**config.mk**
```make
export PLATFORM = asap7
export DESIGN_NAME = mem_port_arbiter
export DESIGN_NICKNAME = d
export VERILOG_FILES = /design/src/rtl/riscv_pkg.sv /design/src/rtl/mem_lane_align.sv /design/src/rtl/mem_port_arbiter.sv
export SDC_FILE = /design/constraint.sdc
export NUM_CORES = 1
export LEC_CHECK = 0
export ABC_AREA = 1
export BUFFER_PORTS_ARGS = -buffer_cell BUFx2_ASAP7_75t_R
export CAP_MARGIN = 15
export CORE_UTILIZATION = 40
export CORNER = TC
export CTS_BUF_LIST = BUFx4_ASAP7_75t_R
export DETAILED_ROUTE_END_ITERATION = 10
export HOLD_SLACK_MARGIN = 6.0
export PLACE_DENSITY = 0.75
export SLEW_MARGIN = 20
export SYNTH_ARGS = -nofsm -noshare
export SYNTH_HDL_FRONTEND = slang
export SYNTH_SLANG_ARGS = --single-unit
export TNS_END_PERCENT = 50
```
**constraint.sdc**
```tcl
# times in ps, capacitances in fF
create_clock -name iClk -period 1030 [get_ports iClk]
set_clock_uncertainty 10 [all_clocks]
set_input_delay 206 -clock iClk [delete_from_list [all_inputs] [get_ports iClk]]
set_output_delay 206 -clock iClk [all_outputs]
set_load 2 [all_outputs]
```
**src/rtl/riscv_pkg.sv**
```systemverilog
// Shared RV32 definitions: load/store funct3 sizes, opcodes, and the memory
// port arbiter's state encoding.
package riscv_pkg;

  localparam logic [2:0] F3_B  = 3'b000;
  localparam logic [2:0] F3_H  = 3'b001;
  localparam logic [2:0] F3_W  = 3'b010;
  localparam logic [2:0] F3_BU = 3'b100;
  localparam logic [2:0] F3_HU = 3'b101;

  localparam logic [6:0] OP_LOAD   = 7'b0000011;
  localparam logic [6:0] OP_STORE  = 7'b0100011;
  localparam logic [6:0] OP_OPIMM  = 7'b0010011;
  localparam logic [6:0] OP_OP     = 7'b0110011;
  localparam logic [6:0] OP_LUI    = 7'b0110111;
  localparam logic [6:0] OP_AUIPC  = 7'b0010111;
  localparam logic [6:0] OP_BRANCH = 7'b1100011;
  localparam logic [6:0] OP_JAL    = 7'b1101111;
  localparam logic [6:0] OP_JALR   = 7'b1100111;

  typedef enum logic [1:0] {
    ST_IDLE = 2'd0,
    ST_BUS  = 2'd1,
    ST_RESP = 2'd2
  } arb_state_t;

  // Encodings with no load/store meaning; stores have no unsigned variants.
  function automatic logic f3_illegal(input logic [2:0] f3, input logic we);
    return (f3 == 3'b011) || (f3[2:1] == 2'b11) || (we && f3[2]);
  endfunction

endpackage

```
**src/rtl/mem_lane_align.sv**
```systemverilog
// Byte-lane steering for one 32-bit bus word: byte enables, store lane
// replication, load extraction/extension and the natural-alignment check.
module mem_lane_align
  import riscv_pkg::*;
(
  input  logic [2:0]  funct3,
  input  logic [1:0]  addr_lo,
  input  logic [31:0] wdata,
  input  logic [31:0] mem_rdata,
  output logic [3:0]  be,
  output logic [31:0] wdata_rep,
  output logic [31:0] rdata_ext,
  output logic        misalign
);

  logic [31:0] shifted;

  assign shifted = mem_rdata >> {addr_lo, 3'b000};

  always_comb begin
    be       = 4'b0000;
    misalign = 1'b0;
    case (funct3[1:0])
      2'b00: be = 4'b0001 << addr_lo;
      2'b01: begin
        be       = 4'b0011 << addr_lo;
        misalign = addr_lo[0];
      end
      2'b10: begin
        be       = 4'b1111;
        misalign = (addr_lo != 2'b00);
      end
      default: be = 4'b0000;
    endcase
  end

  // Each lane carries the store byte that would land there at any legal offset.
  for (genvar gi = 0; gi < 4; gi++) begin : g_lane
    assign wdata_rep[8*gi +: 8] = (funct3[1:0] == 2'b00) ? wdata[7:0] :
                                  (funct3[1:0] == 2'b01) ? wdata[8*(gi%2) +: 8] :
                                                           wdata[8*gi +: 8];
  end

  always_comb begin
    case (funct3)
      F3_B:    rdata_ext = {{24{shifted[7]}}, shifted[7:0]};
      F3_H:    rdata_ext = {{16{shifted[15]}}, shifted[15:0]};
      F3_BU:   rdata_ext = {24'b0, shifted[7:0]};
      F3_HU:   rdata_ext = {16'b0, shifted[15:0]};
      default: rdata_ext = shifted;
    endcase
  end

endmodule

```
**src/rtl/mem_port_arbiter.sv**
```systemverilog
// Round-robin sharing of the single memory port between instruction fetch and
// data load/store, one handshaked bus transaction at a time with timeout.
module mem_port_arbiter
  import riscv_pkg::*;
#(
  parameter int ADDR_W  = 32,
  parameter int TIMEOUT = 255
) (
  input  logic              iClk,
  input  logic              nRst,
  input  logic              iIF_Req,
  input  logic [ADDR_W-1:0] iIF_Addr,
  output logic [31:0]       oIF_Data,
  output logic              oIF_Rdy,
  output logic              oIF_Err,
  input  logic              iD_Req,
  input  logic              iD_We,
  input  logic [2:0]        iD_Funct3,
  input  logic [ADDR_W-1:0] iD_Addr,
  input  logic [31:0]       iD_WData,
  output logic [31:0]       oD_RData,
  output logic              oD_Rdy,
  output logic              oD_Err,
  output logic              oMemReq,
  output logic              oMemWe,
  output logic [ADDR_W-1:0] oMemAddr,
  output logic [3:0]        oMemBE,
  output logic [31:0]       oMemWData,
  input  logic [31:0]       iMemRData,
  input  logic              iMemAck
);

  localparam logic [7:0] TO_LAST = 8'(TIMEOUT - 1);

  arb_state_t        state_reg, state_next;
  logic              last_data_reg;
  logic              gnt_data_reg;
  logic [ADDR_W-1:0] addr_reg;
  logic [2:0]        f3_reg;
  logic              we_reg;
  logic [31:0]       wdata_reg;
  logic [7:0]        cnt_reg;
  logic              err_reg;
  logic [31:0]       if_data_reg;
  logic [31:0]       d_rdata_reg;

  logic              any_req, grant_data, req_illegal, timeout_hit, in_bus;
  logic [ADDR_W-1:0] sel_addr;
  logic [2:0]        sel_f3;
  logic              sel_we;
  logic [31:0]       sel_wdata;
  logic [2:0]        al_f3;
  logic [1:0]        al_addr;
  logic [3:0]        al_be;
  logic [31:0]       al_wdata, al_rdata;
  logic              al_misalign;

  assign any_req    = iIF_Req | iD_Req;
  assign grant_data = iD_Req & (~iIF_Req | ~last_data_reg);
  // A fetch is steered through the lane logic as an aligned word load.
  assign sel_addr   = grant_data ? iD_Addr : iIF_Addr;
  assign sel_f3     = grant_data ? iD_Funct3 : F3_W;
  assign sel_we     = grant_data & iD_We;
  assign sel_wdata  = grant_data ? iD_WData : 32'b0;

  // The one lane aligner checks the incoming request in IDLE, the latched one later.
  assign al_f3   = (state_reg == ST_IDLE) ? sel_f3 : f3_reg;
  assign al_addr = (state_reg == ST_IDLE) ? sel_addr[1:0] : addr_reg[1:0];

  mem_lane_align u_align (
    .funct3    (al_f3),
    .addr_lo   (al_addr),
    .wdata     (wdata_reg),
    .mem_rdata (iMemRData),
    .be        (al_be),
    .wdata_rep (al_wdata),
    .rdata_ext (al_rdata),
    .misalign  (al_misalign)
  );

  assign req_illegal = al_misalign | (grant_data & f3_illegal(sel_f3, sel_we));
  assign timeout_hit = (cnt_reg == TO_LAST);

  always_comb begin
    state_next = state_reg;
    case (state_reg)
      ST_IDLE: if (any_req) state_next = req_illegal ? ST_RESP : ST_BUS;
      ST_BUS:  if (iMemAck || timeout_hit) state_next = ST_RESP;
      ST_RESP: state_next = ST_IDLE;
      default: state_next = ST_IDLE;
    endcase
  end

  always_ff @(posedge iClk or negedge nRst) begin
    if (!nRst) begin
      state_reg     <= ST_IDLE;
      last_data_reg <= 1'b1;
      gnt_data_reg  <= 1'b0;
      addr_reg      <= '0;
      f3_reg        <= 3'b0;
      we_reg        <= 1'b0;
      wdata_reg     <= 32'b0;
      cnt_reg       <= 8'd0;
      err_reg       <= 1'b0;
      if_data_reg   <= 32'b0;
      d_rdata_reg   <= 32'b0;
    end else begin
      state_reg <= state_next;
      case (state_reg)
        ST_IDLE: begin
          cnt_reg <= 8'd0;
          if (any_req) begin
            last_data_reg <= grant_data;
            gnt_data_reg  <= grant_data;
            addr_reg      <= sel_addr;
            f3_reg        <= sel_f3;
            we_reg        <= sel_we;
            wdata_reg     <= sel_wdata;
            err_reg       <= req_illegal;
            if (req_illegal) begin
              if (grant_data) d_rdata_reg <= 32'b0;
              else            if_data_reg <= 32'b0;
            end
          end
        end
        ST_BUS: begin
          cnt_reg <= cnt_reg + 8'd1;
          if (iMemAck || timeout_hit) begin
            err_reg <= ~iMemAck;
            if (gnt_data_reg) d_rdata_reg <= iMemAck ? al_rdata : 32'b0;
            else              if_data_reg <= iMemAck ? al_rdata : 32'b0;
          end
        end
        default: cnt_reg <= 8'd0;
      endcase
    end
  end

  assign in_bus    = (state_reg == ST_BUS);
  assign oMemReq   = in_bus;
  assign oMemWe    = in_bus & we_reg;
  assign oMemAddr  = in_bus ? {addr_reg[ADDR_W-1:2], 2'b00} : '0;
  assign oMemBE    = in_bus ? al_be : 4'b0000;
  assign oMemWData = in_bus ? al_wdata : 32'b0;

  assign oIF_Rdy  = (state_reg == ST_RESP) & ~gnt_data_reg;
  assign oD_Rdy   = (state_reg == ST_RESP) & gnt_data_reg;
  assign oIF_Err  = oIF_Rdy & err_reg;
  assign oD_Err   = oD_Rdy & err_reg;
  assign oIF_Data = if_data_reg;
  assign oD_RData = d_rdata_reg;

endmodule

```
**asap7_excerpts/config.mk**
```make
# Some lines of asap7/config.mk
# The design's config.mk overrides what is set with ?=.
export DONT_USE_CELLS          = *x1p*_ASAP7* *xp*_ASAP7*
export DONT_USE_CELLS          += SDF* ICG*
export IO_PLACER_H             ?= M4
export IO_PLACER_V             ?= M5
export PLACE_DENSITY ?= 0.60
export MIN_ROUTING_LAYER       ?= M2
export MIN_CLK_ROUTING_LAYER   ?= M4
export MAX_ROUTING_LAYER       ?= M7
```
**asap7_excerpts/tech.lef**
```lef
# Some lines of asap7/lef/asap7_tech_1x_201209.lef
LAYER M1
  TYPE ROUTING ;
  DIRECTION VERTICAL ;
  PITCH 0.036 ;
  WIDTH 0.018 ;
END M1
LAYER M2
  TYPE ROUTING ;
  DIRECTION HORIZONTAL ;
  WIDTH 0.018 ;
  PITCH 0.045 0.036 ;
END M2
LAYER M3
  TYPE ROUTING ;
  DIRECTION VERTICAL ;
  PITCH 0.036 ;
  WIDTH 0.018 ;
END M3
LAYER M4
  TYPE ROUTING ;
  DIRECTION HORIZONTAL ;
  PITCH 0.048 ;
  WIDTH 0.024 ;
END M4
LAYER M5
  TYPE ROUTING ;
  DIRECTION VERTICAL ;
  PITCH 0.048 ;
  WIDTH 0.024 ;
END M5
LAYER M6
  TYPE ROUTING ;
  DIRECTION HORIZONTAL ;
  PITCH 0.064 ;
  WIDTH 0.032 ;
END M6
LAYER M7
  TYPE ROUTING ;
  DIRECTION VERTICAL ;
  PITCH 0.064 ;
  WIDTH 0.032 ;
  TYPE ROUTING ;
  DIRECTION VERTICAL ;
END M7
# Some lines of asap7/lef/asap7sc7p5t_28_R_1x_220121a.lef
SITE asap7sc7p5t
  CLASS CORE ;
  SIZE 0.054 BY 0.270 ;
END asap7sc7p5t
```
**asap7_excerpts/setRC.tcl**
```tcl
# Some lines of asap7/setRC.tcl
# Resistance in kohm and capacitance in fF, per um of wire. Final timing uses extracted values instead.
set_layer_rc -layer M2 -resistance 4.62311E-02 -capacitance 1.84542E-01
set_layer_rc -layer M3 -resistance 3.63251E-02 -capacitance 1.53955E-01
set_layer_rc -layer M4 -resistance 2.03083E-02 -capacitance 1.89434E-01
set_layer_rc -layer M5 -resistance 1.93005E-02 -capacitance 1.71593E-01
set_layer_rc -layer M6 -resistance 1.18619E-02 -capacitance 1.76146E-01
set_layer_rc -layer M7 -resistance 1.25311E-02 -capacitance 1.47030E-01
set_wire_rc -signal -resistance 3.23151E-02 -capacitance 1.73323E-01
set_wire_rc -clock -resistance 5.13971E-02 -capacitance 1.44549E-01
```
**asap7_excerpts/cells.lib**
```liberty
/* Excerpt of the cell library that the flow read, with its values unchanged. Cells: for some kinds
   of gate, the type with the most total area after synthesis of the first run. It also covers part
   of the worst setup path after synthesis of the first run. Some of that path's arcs have their
   delay table, with only the index points near the path's slews and loads. Further tables are
   examples, with their first few index points only. All files have the units and conditions of the
   first. Other cells, attributes and tables are omitted. */
/* asap7/lib/NLDM/asap7sc7p5t_AO_RVT_TT_nldm_211120.lib.gz */
library (asap7sc7p5t_AO_RVT_TT_nldm_211120) {
  delay_model : table_lookup;
  capacitive_load_unit (1,ff);
  leakage_power_unit : "1pW";
  time_unit : "1ps";
  voltage_unit : "1V";
  input_threshold_pct_fall : 50;
  input_threshold_pct_rise : 50;
  nom_temperature : 25;
  nom_voltage : 0.7;
  output_threshold_pct_fall : 50;
  output_threshold_pct_rise : 50;
  slew_lower_threshold_pct_fall : 10;
  slew_lower_threshold_pct_rise : 10;
  slew_upper_threshold_pct_fall : 90;
  slew_upper_threshold_pct_rise : 90;
  operating_conditions (PVT_0P7V_25C) {
    process : 1;
    temperature : 25;
    voltage : 0.7;
  }
  lu_table_template (delay_template_7x7_x1) {
    variable_1 : input_net_transition;
    variable_2 : total_output_net_capacitance;
  }
  cell (AOI21x1_ASAP7_75t_R) {
    area : 0.11664;
    leakage_power () {
      value : 126.959;
    }
    pin (Y) {
      direction : output;
      function : "(!A1 * !B) + (!A2 * !B)";
      max_capacitance : 23.04;
      timing () {
        related_pin : "A1";
        timing_sense : negative_unate;
        timing_type : combinational;
        cell_fall (delay_template_7x7_x1) {
          index_1 ("20, 40");
          index_2 ("1.44, 2.88, 5.76");
          values ( \
            "14.8763, 19.2206, 27.3657", \
            "19.3821, 25.0564, 34.2292" \
          );
        }
      }
    }
    pin (A1) {
      direction : input;
      capacitance : 1.11252;
      rise_capacitance : 1.09883;
      fall_capacitance : 1.11252;
    }
    pin (A2) {
      direction : input;
      capacitance : 0.963289;
      rise_capacitance : 0.963289;
      fall_capacitance : 0.962465;
    }
    pin (B) {
      direction : input;
      capacitance : 1.13437;
      rise_capacitance : 1.13437;
      fall_capacitance : 1.1324;
    }
  }
}
/* asap7/lib/NLDM/asap7sc7p5t_INVBUF_RVT_TT_nldm_220122.lib.gz */
library (asap7sc7p5t_INVBUF_RVT_TT_nldm_211120) {
  lu_table_template (delay_template_7x7_x1) {
    variable_1 : input_net_transition;
    variable_2 : total_output_net_capacitance;
  }
  cell (BUFx2_ASAP7_75t_R) {
    area : 0.0729;
    pin (Y) {
      direction : output;
      function : "A";
      max_capacitance : 92.16;
      timing () {
        related_pin : "A";
        timing_sense : positive_unate;
        timing_type : combinational;
        cell_rise (delay_template_7x7_x1) {
          index_1 ("20, 40");
          index_2 ("5.76, 11.52");
          values ( \
            "31.5351, 43.0399", \
            "37.1229, 48.6769" \
          );
        }
      }
    }
    pin (A) {
      direction : input;
      capacitance : 0.534279;
      rise_capacitance : 0.534279;
      fall_capacitance : 0.53423;
    }
  }
  cell (INVx1_ASAP7_75t_R) {
    area : 0.04374;
    leakage_power () {
      value : 51.1588;
    }
    pin (Y) {
      direction : output;
      function : "!A";
      max_capacitance : 46.08;
      timing () {
        related_pin : "A";
        timing_sense : negative_unate;
        timing_type : combinational;
        cell_rise (delay_template_7x7_x1) {
          index_1 ("5, 10");
          index_2 ("0.72, 1.44, 2.88");
          values ( \
            "6.90715, 9.84125, 15.5755", \
            "8.69936, 11.6159, 17.3129" \
          );
        }
      }
    }
    pin (A) {
      direction : input;
      capacitance : 0.619928;
      rise_capacitance : 0.619928;
      fall_capacitance : 0.619647;
    }
  }
}
/* asap7/lib/NLDM/asap7sc7p5t_OA_RVT_TT_nldm_211120.lib.gz */
library (asap7sc7p5t_OA_RVT_TT_nldm_211120) {
  cell (OAI21x1_ASAP7_75t_R) {
    area : 0.11664;
    leakage_power () {
      value : 140.085;
    }
    pin (Y) {
      direction : output;
      function : "(!A1 * !A2) + (!B)";
      max_capacitance : 46.08;
    }
    pin (A1) {
      direction : input;
      capacitance : 1.1124;
      rise_capacitance : 1.1124;
      fall_capacitance : 1.09705;
    }
    pin (A2) {
      direction : input;
      capacitance : 0.952497;
      rise_capacitance : 0.952497;
      fall_capacitance : 0.952422;
    }
    pin (B) {
      direction : input;
      capacitance : 1.25069;
      rise_capacitance : 1.24855;
      fall_capacitance : 1.25069;
    }
  }
}
/* asap7/lib/NLDM/asap7sc7p5t_SEQ_RVT_TT_nldm_220123.lib */
library (asap7sc7p5t_SEQ_RVT_TT_nldm_220123) {
  power_lut_template (passive_power_template_7x1) {
    variable_1 : input_transition_time;
  }
  cell (DFFASRHQNx1_ASAP7_75t_R) {
    area : 0.37908;
    leakage_power () {
      value : 288.555;
    }
    pin (QN) {
      direction : output;
      function : "IQN";
      max_capacitance : 46.08;
    }
    pin (CLK) {
      direction : input;
      capacitance : 0.462899;
      rise_capacitance : 0.462899;
      fall_capacitance : 0.461096;
      internal_power () {
        when : "(!D * !RESETN * !SETN * !QN)";
        rise_power (passive_power_template_7x1) {
          index_1 ("5, 10, 20");
          values ( \
            "0.267014, 0.264108, 0.259228" \
          );
        }
      }
    }
    pin (D) {
      direction : input;
      capacitance : 0.561679;
      rise_capacitance : 0.561679;
      fall_capacitance : 0.558755;
    }
    pin (RESETN) {
      direction : input;
      capacitance : 0.73979;
      rise_capacitance : 0.73979;
      fall_capacitance : 0.737324;
    }
    pin (SETN) {
      direction : input;
      capacitance : 1.07945;
      rise_capacitance : 1.07724;
      fall_capacitance : 1.07945;
    }
    ff (IQN,IQNN) {
      clear : "!SETN";
      clocked_on : "CLK";
      next_state : "!D";
      preset : "!RESETN";
    }
  }
}
/* asap7/lib/NLDM/asap7sc7p5t_SIMPLE_RVT_TT_nldm_211120.lib.gz */
library (asap7sc7p5t_SIMPLE_RVT_TT_nldm_211120) {
  lu_table_template (delay_template_7x7_x1) {
    variable_1 : input_net_transition;
    variable_2 : total_output_net_capacitance;
  }
  cell (NAND2x1_ASAP7_75t_R) {
    area : 0.08748;
    leakage_power () {
      value : 91.2355;
    }
    pin (Y) {
      direction : output;
      function : "(!A) + (!B)";
      max_capacitance : 46.08;
      timing () {
        related_pin : "B";
        timing_sense : negative_unate;
        timing_type : combinational;
        cell_rise (delay_template_7x7_x1) {
          index_1 ("40, 80");
          index_2 ("1.44, 2.88, 5.76");
          values ( \
            "22.5123, 29.8862, 41.8162", \
            "30.6965, 40.686, 55.8825" \
          );
        }
      }
    }
    pin (A) {
      direction : input;
      capacitance : 0.990183;
      rise_capacitance : 0.990183;
      fall_capacitance : 0.953971;
    }
    pin (B) {
      direction : input;
      capacitance : 0.990331;
      rise_capacitance : 0.988843;
      fall_capacitance : 0.990331;
    }
  }
}
```
; ---- Use of the excerpt's cells after synthesis of the first run
[synth_cells_by_type]
columns = cell, count, total_area_um2
row1 = DFFASRHQNx1, 145, 54.967
row2 = AOI21x1, 111, 12.947
row3 = NAND2x1, 109, 9.535
row4 = OAI21x1, 75, 8.748
row5 = INVx1, 174, 7.611
row6 = BUFx2, 56, 4.082
row7 = types not in the excerpt (21), 340, 33.840
row8 = total, 1010, 131.730

; ---- Slew, load and delay along the worst setup path after synthesis of the first run
; Ideal clock, no wire load.
[synth_launch]
kind = in2out
port_arrival_ps = 206.0
[synth_arcs]
columns = cell, pins, edges, input_transition_ps, load_cap_fF, arc_delay_ps, out_arrival_ps
row1 = INVx1, A to Y, fall to rise, 0.0, 0.95, 6.1, 212.1
row2 = OAI21x1, A2 to Y, rise to fall, 9.9, 1.62, 11.7, 223.8
row3 = BUFx3, A to Y, fall to fall, 17.2, 7.99, 29.5, 253.3
row4 = NOR2x1, B to Y, fall to rise, 22.4, 1.52, 16.7, 270.0
row5 = AOI21x1, A2 to Y, rise to fall, 20.8, 2.63, 17.1, 287.1
row6 = BUFx3, A to Y, fall to fall, 27.2, 9.22, 34.2, 321.4
row7 = NAND2x1, A to Y, fall to rise, 25.2, 1.50, 20.7, 342.1
row8 = BUFx2, A to Y, rise to rise, 23.1, 9.01, 38.9, 381.0
row9 = INVx1, A to Y, rise to fall, 43.0, 8.92, 46.3, 427.3
row10 = NAND2x1, B to Y, fall to rise, 64.9, 2.06, 31.5, 458.8
row11 = AOI21x1, A1 to Y, rise to fall, 35.2, 2.00, 20.4, 479.2
[synth_path_end]
t_arrival_ps = 479.2
required_ps = 814.0
setup_slack_ps = 334.8

==> metrics.md, run 1 <==
| Metric | Value |
|---|---|
| Design Power | `1.10 mW` |
| Fin. max-slew vios | `0` |
| First-pass GRT wire length | `5240 µm` |
| I/O pins | `275` |
| Asr flop ratio synth | `100%` |
| Layout Nets | `1530` |
| Final core area utilization | `50.1%` |
| Reg2Reg Depth | `13` |
| Core area | `322 µm²` |
| TritonRoute pass-1 iters | `4` |
| Cell-internal power | `0.558 mW` |
| Clk buf depth | `2` |
| PwrDens | `6830 nW/µm²` |
| Crit path kind | `input port to output pin` |
| Fmax achieved | `1200 MHz` |
| Crit path capture | `oMemWData[31]` |
| Critical Path Source | `iIF_Req` |
| Max Cap Viol | `0` |
| Vias in the first global route | `9790` |
| Tmin final | `830 ps` |
| Largest net degree at the start of global routing | `92` |
| Crit Reg-Reg Endpoint | `oIF_Data[7]` |
| Crit share post-route | `80.6%` |
| Setup TNS | `0 ps` |
| P&R area growth vs syn | `22.5%` |
| Cell Rows | `66` |
| PortBufs | `272` |
| Initial drt markers | `246` |
| Sequential fraction of the synthesis area | `41.7%` |
| Resize count post-CTS | `0` |
| CTS tree | `done` |
| Sw frac | `49.4%` |
| Top cells by area, synth | `DFFASRHQNx1 (42%), AOI21x1 (9.8%), NAND2x1 (7.2%)` |
| FF-to-FF setup slack | `338 ps` |
| Gpl congestion | `0.573` |
| Synthesis-stage register bit count | `145` |
| DIE AREA | `406 µm²` |
| Finished Layout Cells | `1538` |
| CTS root buf | `BUFx4` |
| Global Route Usage Sum | `10.1%` |
| Min-Delay Path Class | `flop to flop` |
| Post-DRT Antenna Nets | `0` |
| RSZ-0062 raised after global routing | `false` |
| Worst skew pair latency | `76 ps` |
| Setup Viol. Count Final | `0` |
| Initial cell density of the core | `40.9%` |
| Comb pwr share | `64.1%` |
| Peak VDD IR | `2.69 mV` |
| Relative slew slack | `27.9%` |
| Status | `completed` |
| Yosys warns | `1` |
| H-tree depth | `4` |
| Synth cell count leaders | `INVx1 (174), DFFASRHQNx1 (145), AOI21x1 (111)` |
| Share of layout cells above drive strength 1 | `28.0%` |
| CTS clk-pin slew, worst paths | `25 ps` |
| CTS buffer count | `17` |
| Die width | `20.1 µm` |
| Slew of the pin with the lowest slew margin | `231 ps` |
| Hold_buf cts | `0` |
| Post-Syn Area | `132 µm²` |
| Postcts setup bufs | `0` |
| Worst Path Arrival | `614 ps` |
| Detailed Place HPWL | `2550 µm` |
| # diodes | `0` |
| Die Y | `20.1 µm` |
| Via Count | `10509` |
| Post-synth top area share | `41.7%` |
| P_sw | `0.545 mW` |
| # fillers | `1708` |
| Cell taking the most area after synthesis | `DFFASRHQNx1` |
| Reg-to-reg startpoint | `state_reg[1]` |
| Most used flip-flop cell after synthesis | `DFFASRHQNx1` |
| Residual DRC | `0` |
| Most frequent cell after synthesis | `INVx1` |
| CP max FO | `11` |
| Clock power share | `9.6%` |
| Place WS | `195 ps` |
| Clk sinks | `145` |
| Critical Path Start Type | `input port` |
| Distinct cell type count after synthesis | `27` |
| Post-Syn Instances | `1010` |
| GRT Residual Overflow | `0` |
| Placed Cells | `1502` |
| Post-Route WL | `3380 µm` |
| Drt via density | `6.83` |
| WP data required | `814 ps` |
| Setup ws final | `200 ps` |
| Sequential power share | `26.3%` |
| Final hold vios | `0` |
| Leak | `109 nW` |
| Syn_area_per_cell | `0.130 µm²` |
| Crit end category | `output pin` |
| WL/cell | `2.20 µm` |
## worst min path at each step
stage,start,cells past startpoint,slack (ps),end
after floorplan,f3_reg[1],1,48,f3_reg[1]
after global routing,f3_reg[1],1,51,f3_reg[1]
final,f3_reg[1],1,49,f3_reg[1]
after CTS,f3_reg[1],1,50,f3_reg[1]
after global placement,f3_reg[1],1,50,f3_reg[1]
after detailed placement,f3_reg[1],1,51,f3_reg[1]
## worst max-delay path, cell delays in order
cell     delay (ps)
BUFx2            19
INVx1            10
OAI21x1          41
OAI21x1          25
NAND2x2          15
INVx1            44
NAND2x1          83
INVx1            75
NAND2x1          43
AOI21x1          17
BUFx2            31
## cells in the final DEF (no fill, tap or decap), types with 32 or more instances in the layout
cell type	synthesis	layout
INVx1	174	173
BUFx2	56	271
AND3x1	64	64
AO22x1	32	32
AO21x1	99	99
OAI21x1	75	75
TIEHIx1	1	145
NAND2x1	109	109
OA21x2	48	48
AOI21x1	111	111
DFFASRHQNx1	145	145
## stage by stage
step	cell area (µm²)	hold slack, ps
finish	161	49.4
global route	161	51.5
CTS	161	49.6
detailed placement	157	50.7
global placement	157	50.3
floorplan	138	48.3
## logic make-up after synthesis
logic type,share of synthesized area [%]
other cells,0.0664
compound gates,32.0
simple gates,16.2
flops,41.7
buf+inv,10.0
## metal layers
metal	share of wire, %	track usage, %	wire [µm]
M7	0	0	0
M2	37	23.9	1260
M5	3.8	2.60	127
M6	0	0	0
M4	13	4.04	430
M3	46	19.3	1570
## cell type report
class	instances	area [µm²]	area share, %
tap	132	3.85	2.38
sequential	145	55.0	34.1
timing repair buffer	287	21.8	13.5
multi-input combinational	619	63.5	39.3
clock inverter	12	1.05	0.650
inverter	176	7.77	4.81
tie	147	6.43	3.98
clock buffer	20	2.04	1.26
## power by group through the flow
stage | logic [mW] | registers, mW | clock network, mW
2_1_floorplan | 0.587 | 0.292 | 0
3_3_place_gp | 0.691 | 0.295 | 0
3_5_place_dp | 0.701 | 0.296 | 0
4_1_cts | 0.702 | 0.291 | 0.107
5_1_grt | 0.745 | 0.294 | 0.113
6_report | 0.707 | 0.290 | 0.105
Power figures use the tool's default switching activity.
==> inputs of run 2 (changes only) <==
Clock period 1030 ps to 780 ps, I/O delays scaled along.
==> run 2 against run 1 <==
  * Hold slack improved by 1.1 ps
  * Via count increased by 1.1%
  * Total power increased by 32%
  * Cell count increased by 0.20%
  * Highest routed layer unchanged
  * First-iteration DRC count increased by 13%
  * Die area unchanged
  * Count of clock-buffer cells in the layout decreased by 2
  * Global-route usage increased by 0.24 points
  * Setup slack got worse by 160 ps
  * Critical path depth unchanged
  * Combinational power increased by 32%
  * Utilization increased by 0.090 points
==> metrics.md, run 2 (synthesized netlist as in run 1, its figures left out) <==
| Metric | Value |
|---|---|
| Global Route Usage Sum | `10.4% (+0.24 points)` |
| Share of layout cells above drive strength 1 | `28.2% (+0.15 points)` |
| Detailed Place HPWL | `2620 µm (+2.9%)` |
| Worst skew pair latency | `78 ps (+2 ps)` |
| CTS clk-pin slew, worst paths | `26 ps (about the same)` |
| WP data required | `614 ps (-200 ps)` |
| Tmin final | `742 ps` |
| # diodes | `0 (unchanged)` |
| I/O pins | `275 (unchanged)` |
| Gpl congestion | `0.559 (-2.5%)` |
| PwrDens | `9010 nW/µm² (+32%)` |
| Drt via density | `6.90 (+0.92%)` |
| Most common cell after layout, fill and taps aside | `BUFx2` |
| Clk buf depth | `2 (unchanged)` |
| WL/cell | `2.23 µm (+1.4%)` |
| GRT Residual Overflow | `0 (unchanged)` |
| Initial drt markers | `279 (+13%)` |
| DIE AREA | `406 µm² (unchanged)` |
| Cell Rows | `66 (unchanged)` |
| FF-to-FF setup slack | `150 ps (-189 ps)` |
| Crit end category | `output pin` |
| Residual DRC | `0 (unchanged)` |
| Initial cell density of the core | `40.9% (unchanged)` |
| Peak VDD IR | `3.13 mV (+17%)` |
| Placed Cells | `1509 (+0.47%)` |
| Setup TNS | `0 ps (unchanged)` |
| Vias in the first global route | `9892 (+1.0%)` |
| Fin. max-slew vios | `0 (unchanged)` |
| Die width | `20.1 µm (unchanged)` |
| Setup Viol. Count Final | `0 (unchanged)` |
| Most frequent cells in the layout | `BUFx2 (271), INVx1 (173), DFFASRHQNx1 (145), TIEHIx1 (145), AOI21x1 (111)` |
| Critical Path Start Type | `input port` |
| P&R area growth vs syn | `22.8%` |
| CTS root buf | `BUFx4` |
| CTS tree | `done` |
| Post-Route WL | `3440 µm (+1.6%)` |
| TritonRoute pass-1 iters | `3 (-1)` |
| Slew of the pin with the lowest slew margin | `296 ps (+65.0 ps)` |
| Postcts setup bufs | `0 (unchanged)` |
| PortBufs | `272 (unchanged)` |
| Crit path kind | `input port to output pin` |
| Hold_buf cts | `0 (unchanged)` |
| Largest net degree at the start of global routing | `79 (-14%)` |
| CTS buffer count | `17 (unchanged)` |
| Min-Delay Path Class | `flop to flop` |
| Post-route cell area | `162 µm² (+0.18%)` |
| Via Count | `10626 (+1.1%)` |
| Core area | `322 µm² (unchanged)` |
| Final hold vios | `0 (unchanged)` |
| Resize count post-CTS | `0 (unchanged)` |
| Final core area utilization | `50.2% (+0.090 points)` |
| Die Y | `20.1 µm (unchanged)` |
| Post-DRT Antenna Nets | `0 (unchanged)` |
| Worst Path Arrival | `576 ps (-38 ps)` |
| RSZ-0062 raised after global routing | `false` |
| Status | `completed` |
| Leak | `108 nW (-0.69%)` |
| CP max FO | `11 (unchanged)` |
| First-pass GRT wire length | `5350 µm (+2.0%)` |
| Crit share post-route | `95.1%` |
| Relative slew slack | `7.54% (-20 points)` |
| Dpl cell area | `158 µm² (+0.32%)` |
| Layout Nets | `1533 (+0.20%)` |
| Fmax achieved | `1350 MHz` |
| Max Cap Viol | `0 (unchanged)` |
| Clk sinks | `145 (unchanged)` |
| H-tree depth | `4 (unchanged)` |
| Finished Layout Cells | `1541 (+0.20%)` |
[run 2: cell count changes in the layout (fill, tap and decap cells not counted)]
cell	before	now
BUFx3	9	18
BUFx6f	4	0
CKINVDCx5p33	0	3
BUFx4	21	19
BUFx12f	1	0
BUFx16f	1	0
INVx3	2	1
INVx5	2	3
INVx6	2	1
[run 2: path summary, 6_finish.rpt]
path / from / endpoint / cells past startpoint
setup / recovery: iIF_Req / oMemWData[31] / 11
hold / removal: addr_reg[0] / addr_reg[0] / 1
setup reg to reg: state_reg[0] / oD_RData[0] / 14
hold reg to reg: addr_reg[0] / addr_reg[0] / 1
max in group asynchronous: nRst / oIF_Data[10] / 2
min in group asynchronous: nRst / oIF_Data[22] / 1
[run 2: final cells by class]
| class | count | area, µm² |
|---|---|---|
| well taps | 132 | 3.85 |
| multi-input cells | 619 | 63.5 |
| flip-flops and latches | 145 | 55.0 |
| tie cells | 147 | 6.43 |
| clock inverters | 14 | 1.92 |
| fillers | 1790 | 161 |
| repair buffers | 290 | 21.4 |
| clock buffers | 18 | 1.84 |
| inverters | 176 | 7.77 |
[run 2: power breakdown]
group / internal (mW) / total (mW) / switching, mW / leakage, nW
registers: 0.348 / 0.383 / 0.0353 / 24.0
clock network: 0.0509 / 0.142 / 0.0907 / 3.70
logic: 0.331 / 0.932 / 0.601 / 80.6
[run 2: per-layer routing]
| metal | vias up | wire length [µm] | GRT usage [%] |
|---|---|---|---|
| M2 | 5752 | 1200 | 23.8 |
| M4 | 156 | 476 | 4.16 |
| M1 | 3928 | - | - |
| M6 | 0 | 0 | 0 |
| M3 | 790 | 1610 | 20.0 |
| M5 | 0 | 151 | 3.14 |
| M7 | - | 0 | 0 |
[run 2: stage by stage]
stage               setup WS, ps  hold WS (ps)  power (mW)
detailed placement          39.7          52.0        1.32
global route                17.4          53.8        1.52
CTS                         40.5          50.8        1.46
floorplan                    185          48.3        1.16
global placement            45.2          50.1        1.31
finish                      38.2          50.6        1.46
[run 2: worst max-delay path, cell delays in order]
cell and delay (ps):
BUFx2 19, INVx1 11, OAI21x1 45, OAI21x1 26, NAND2x2 16, INVx1 43
NAND2x1 85, INVx1 76, NAND2x1 46, AOI21x1 17, BUFx2 31
==> inputs of run 3 (changes only) <==
Settings changed: ABC_AREA 1 to default, PLACE_DENSITY 0.75 to 0.76.
Clock period 780 ps to 790 ps, I/O delays scaled along.
==> run 3 against run 2 <==
  * Flip-flop and latch count unchanged
  * Sequential share of layout area is 2.4 points higher
  * Combinational power fell by 31%
  * Global-route usage fell by 0.36 points
  * Critical path type is now flop to output pin
  * Largest cell class unchanged
==> metrics.md, run 3 <==
| Metric | Value |
|---|---|
| Crit end category | `output pin` |
| P_sw | `0.532 mW (-27%)` |
| Detailed Place HPWL | `2430 µm (-7.2%)` |
| Global Route Usage Sum | `10.0% (-0.36 points)` |
| First-pass GRT wire length | `4870 µm (-9.0%)` |
| Worst Path Arrival | `536 ps (-40 ps)` |
| Vias in the first global route | `9164 (-7.4%)` |
| WP data required | `622 ps (+8 ps)` |
| Post-synthesis xor/xnor area fraction | `0.262% (+0.26 points)` |
| Layout Nets | `1403 (-8.5%)` |
| Clock power share | `12.0% (+2.3 points)` |
| Adder-Cell Fraction of Synth Area | `0% (unchanged)` |
| Hold_sp | `oD_RData[20]` |
| Clk buf depth | `2 (unchanged)` |
| Post-DRT Antenna Nets | `0 (unchanged)` |
| Post-Syn Instances | `889 (-12%)` |
| WL/cell | `2.27 µm (+1.6%)` |
| Dpl cell area | `148 µm² (-6.3%)` |
| Crit share post-route | `89.1%` |
| Post-synth top area share | `44.8% (+3.1 points)` |
| I/O pins | `275 (unchanged)` |
| PortBufs | `272 (unchanged)` |
| M4 GRT Util | `4.46% (+0.31 points)` |
| CP max FO | `40 (+29)` |
| Distinct cell type count after synthesis | `37 (+37%)` |
| Status | `completed` |
| Most used flip-flop cell after synthesis | `DFFASRHQNx1` |
| Postcts setup bufs | `0 (unchanged)` |
| Core area | `301 µm² (-6.5%)` |
| CTS tree | `done` |
| Hold_buf cts | `0 (unchanged)` |
| GRT Residual Overflow | `0 (unchanged)` |
| Reg-to-reg startpoint | `state_reg[0]` |
| Top cells by area, synth | `DFFASRHQNx1 (45%), OA211x2 (6.4%), INVx1 (5.2%)` |
| Die Y | `19.5 µm (-3.2%)` |
| Fmax achieved | `1420 MHz` |
| Leak | `108 nW (-0.64%)` |
| H-tree depth | `4 (unchanged)` |
| Critical Path Start Type | `flop` |
| M2 global-route usage | `22.1% (-1.7 points)` |
| Gpl congestion | `0.579 (+3.5%)` |
| Tmin final | `704 ps` |
| Initial drt markers | `294 (+5.4%)` |
| Sw frac | `46.9% (-3.0 points)` |
| # diodes | `0 (unchanged)` |
| Fin. max-slew vios | `0 (unchanged)` |
| Asr flop ratio synth | `100% (unchanged)` |
| Slew of the pin with the lowest slew margin | `235 ps (-60.5 ps)` |
| Compound-Gate Fraction of Synth Area | `28.8% (-3.2 points)` |
| Synth cell count leaders | `INVx1 (146), DFFASRHQNx1 (145), OA211x2 (67)` |
| Post-route cell area | `151 µm² (-6.6%)` |
| Resize count post-CTS | `0 (unchanged)` |
| Worst skew pair latency | `76 ps (-2 ps)` |
| PwrDens | `7510 nW/µm² (-17%)` |
| Simple-gate share of the synthesized area | `16.2% (+0.070 points)` |
| Final hold vios | `0 (unchanged)` |
| Syn_area_per_cell | `0.138 µm² (+5.8%)` |
| Cell Rows | `64 (-3.0%)` |
| Clk sinks | `145 (unchanged)` |
| Initial cell density of the core | `40.7% (-0.18 points)` |
| Hold Path End | `oD_RData[20]` |
| Cell taking the most area after synthesis | `DFFASRHQNx1` |
| Die width | `19.5 µm (-3.2%)` |
| Most frequent cell after synthesis | `INVx1` |
| Sequential fraction of the synthesis area | `44.8% (+3.1 points)` |
| Synthesis-stage register bit count | `145 (unchanged)` |
| Crit path kind | `flop to output pin` |
| TritonRoute pass-1 iters | `4 (+1)` |
| Most common cell after layout, fill and taps aside | `BUFx2` |
| P&R area growth vs syn | `23.2%` |
| GR Util M3 | `19.2% (-0.81 points)` |
| Most frequent cells in the layout | `BUFx2 (271), INVx1 (146), DFFASRHQNx1 (145), TIEHIx1 (145), OA211x2 (67)` |
| Gr busiest metal | `M2` |
| Peak VDD IR | `3.19 mV (+1.8%)` |
| Post-Route WL | `3190 µm (-7.3%)` |
| RSZ-0062 raised after global routing | `false` |
| Relative slew slack | `26.4% (+19 points)` |
| CTS root buf | `BUFx4` |
| WHS Path Cells | `1 (unchanged)` |
| DIE AREA | `381 µm² (-6.2%)` |
| # fillers | `1683 (-6.0%)` |
| CTS clk-pin slew, worst paths | `26 ps (about the same)` |
| Setup Viol. Count Final | `0 (unchanged)` |
| Via Count | `9951 (-6.4%)` |
| Largest net degree at the start of global routing | `62 (-22%)` |
| FF-to-FF setup slack | `198 ps (+48 ps)` |
| Setup TNS | `0 ps (unchanged)` |
| Sequential power share | `31.0% (+4.7 points)` |
| Cell-internal power | `0.602 mW (-17%)` |
| Yosys warns | `1 (unchanged)` |
| Crit Reg-Reg Endpoint | `oD_RData[15]` |
| Residual DRC | `0 (unchanged)` |
| CTS buffer count | `17 (unchanged)` |
| Reg2Reg Depth | `8 (-6)` |
| Main combinational cell family by area after synthesis | `compound AO/OA/AOI/OAI gates` |
| Share of layout cells above drive strength 1 | `35.4% (+7.3 points)` |
| Comb pwr share | `57.0% (-7.0 points)` |
| Drt via density | `7.08 (+2.6%)` |
| Post-Syn Area | `123 µm² (-6.9%)` |
| Min-Delay Path Class | `flop to flop` |
| Max Cap Viol | `0 (unchanged)` |
run 3: cell types whose count changed in the layout (fill, tap and decap cells not counted), sizes merged, moves of 10 or more:
| cell | change |
|---|---|
| OAI21 | -70 |
| OA211 | +67 |
| AOI21 | -64 |
| NAND2 | -46 |
| AO21 | -37 |
| OAI22 | +32 |
| OA21 | -30 |
| INV | -28 |
| AND2 | +20 |
| NOR2 | +20 |
| AND3 | -17 |
| AO32 | +10 |
run 3: worst max-delay path by stage:
stage	start	end	slack (ps)	cells after the start
floorplan	iIF_Req	oMemBE[2]	215	10
global route	state_reg[0]	oMemWData[25]	69	8
CTS	state_reg[0]	oMemWData[24]	95	8
finish	state_reg[0]	oMemWData[24]	86	8
global placement	iIF_Req	oMemWData[24]	120	9
detailed placement	iIF_Req	oMemWData[24]	115	9
run 3: layout make-up:
| class | instances | area [µm²] | area share, % |
|---|---|---|---|
| sequential | 145 | 55.0 | 36.4 |
| multi-input combinational | 525 | 55.6 | 36.8 |
| inverter | 147 | 6.44 | 4.27 |
| tie | 147 | 6.43 | 4.26 |
| tap | 128 | 3.73 | 2.47 |
| timing repair buffer | 283 | 20.9 | 13.8 |
| clock buffer | 19 | 1.94 | 1.28 |
| clock inverter | 12 | 1.08 | 0.714 |
run 3: stage by stage:
step	instances	utilization [%]	setup WS, ps	hold slack [ps]	total power, mW
2_1_floorplan	1034	-	215	45.1	0.885
3_3_place_gp	1375	49.1	120	47.5	0.996
3_5_place_dp	1375	49.1	115	47.5	1.00
4_1_cts	1406	50.1	94.6	47.1	1.14
5_1_grt	1406	50.1	69.2	47.6	1.18
6_report	1406	50.1	86.2	46.7	1.13
run 3: kinds of logic after synthesis:
group                  count (synthesis)
AND/OR/NAND/NOR                      223
other                                  2
buffers and inverters                217
AO/OA/AOI/OAI                        300
XOR/XNOR                               2
flip-flops                           145
run 3: routing by layer:
metal	wire length [µm]	up-vias
M7	0	-
M6	0	0
M5	170	0
M4	458	163
M3	1490	839
M2	1070	5327
M1	-	3622
run 3: worst max-delay path, cell delays in order (launching register included):
cell,delay (ps)
DFFASRHQNx1,94
AND2x4,42
OA211x2,80
AOI22x1,68
BUFx3,56
OR2x2,32
OA211x2,26
OA21x2,20
BUFx2,22
run 3: power by group through the flow:
| stage | combinational, mW | sequential (mW) | clock, mW |
|---|---|---|---|
| finish | 0.646 | 0.352 | 0.136 |
| CTS | 0.646 | 0.352 | 0.138 |
| global placement | 0.639 | 0.357 | 0 |
| detailed placement | 0.644 | 0.358 | 0 |
| global route | 0.677 | 0.357 | 0.144 |
| floorplan | 0.538 | 0.347 | 0 |
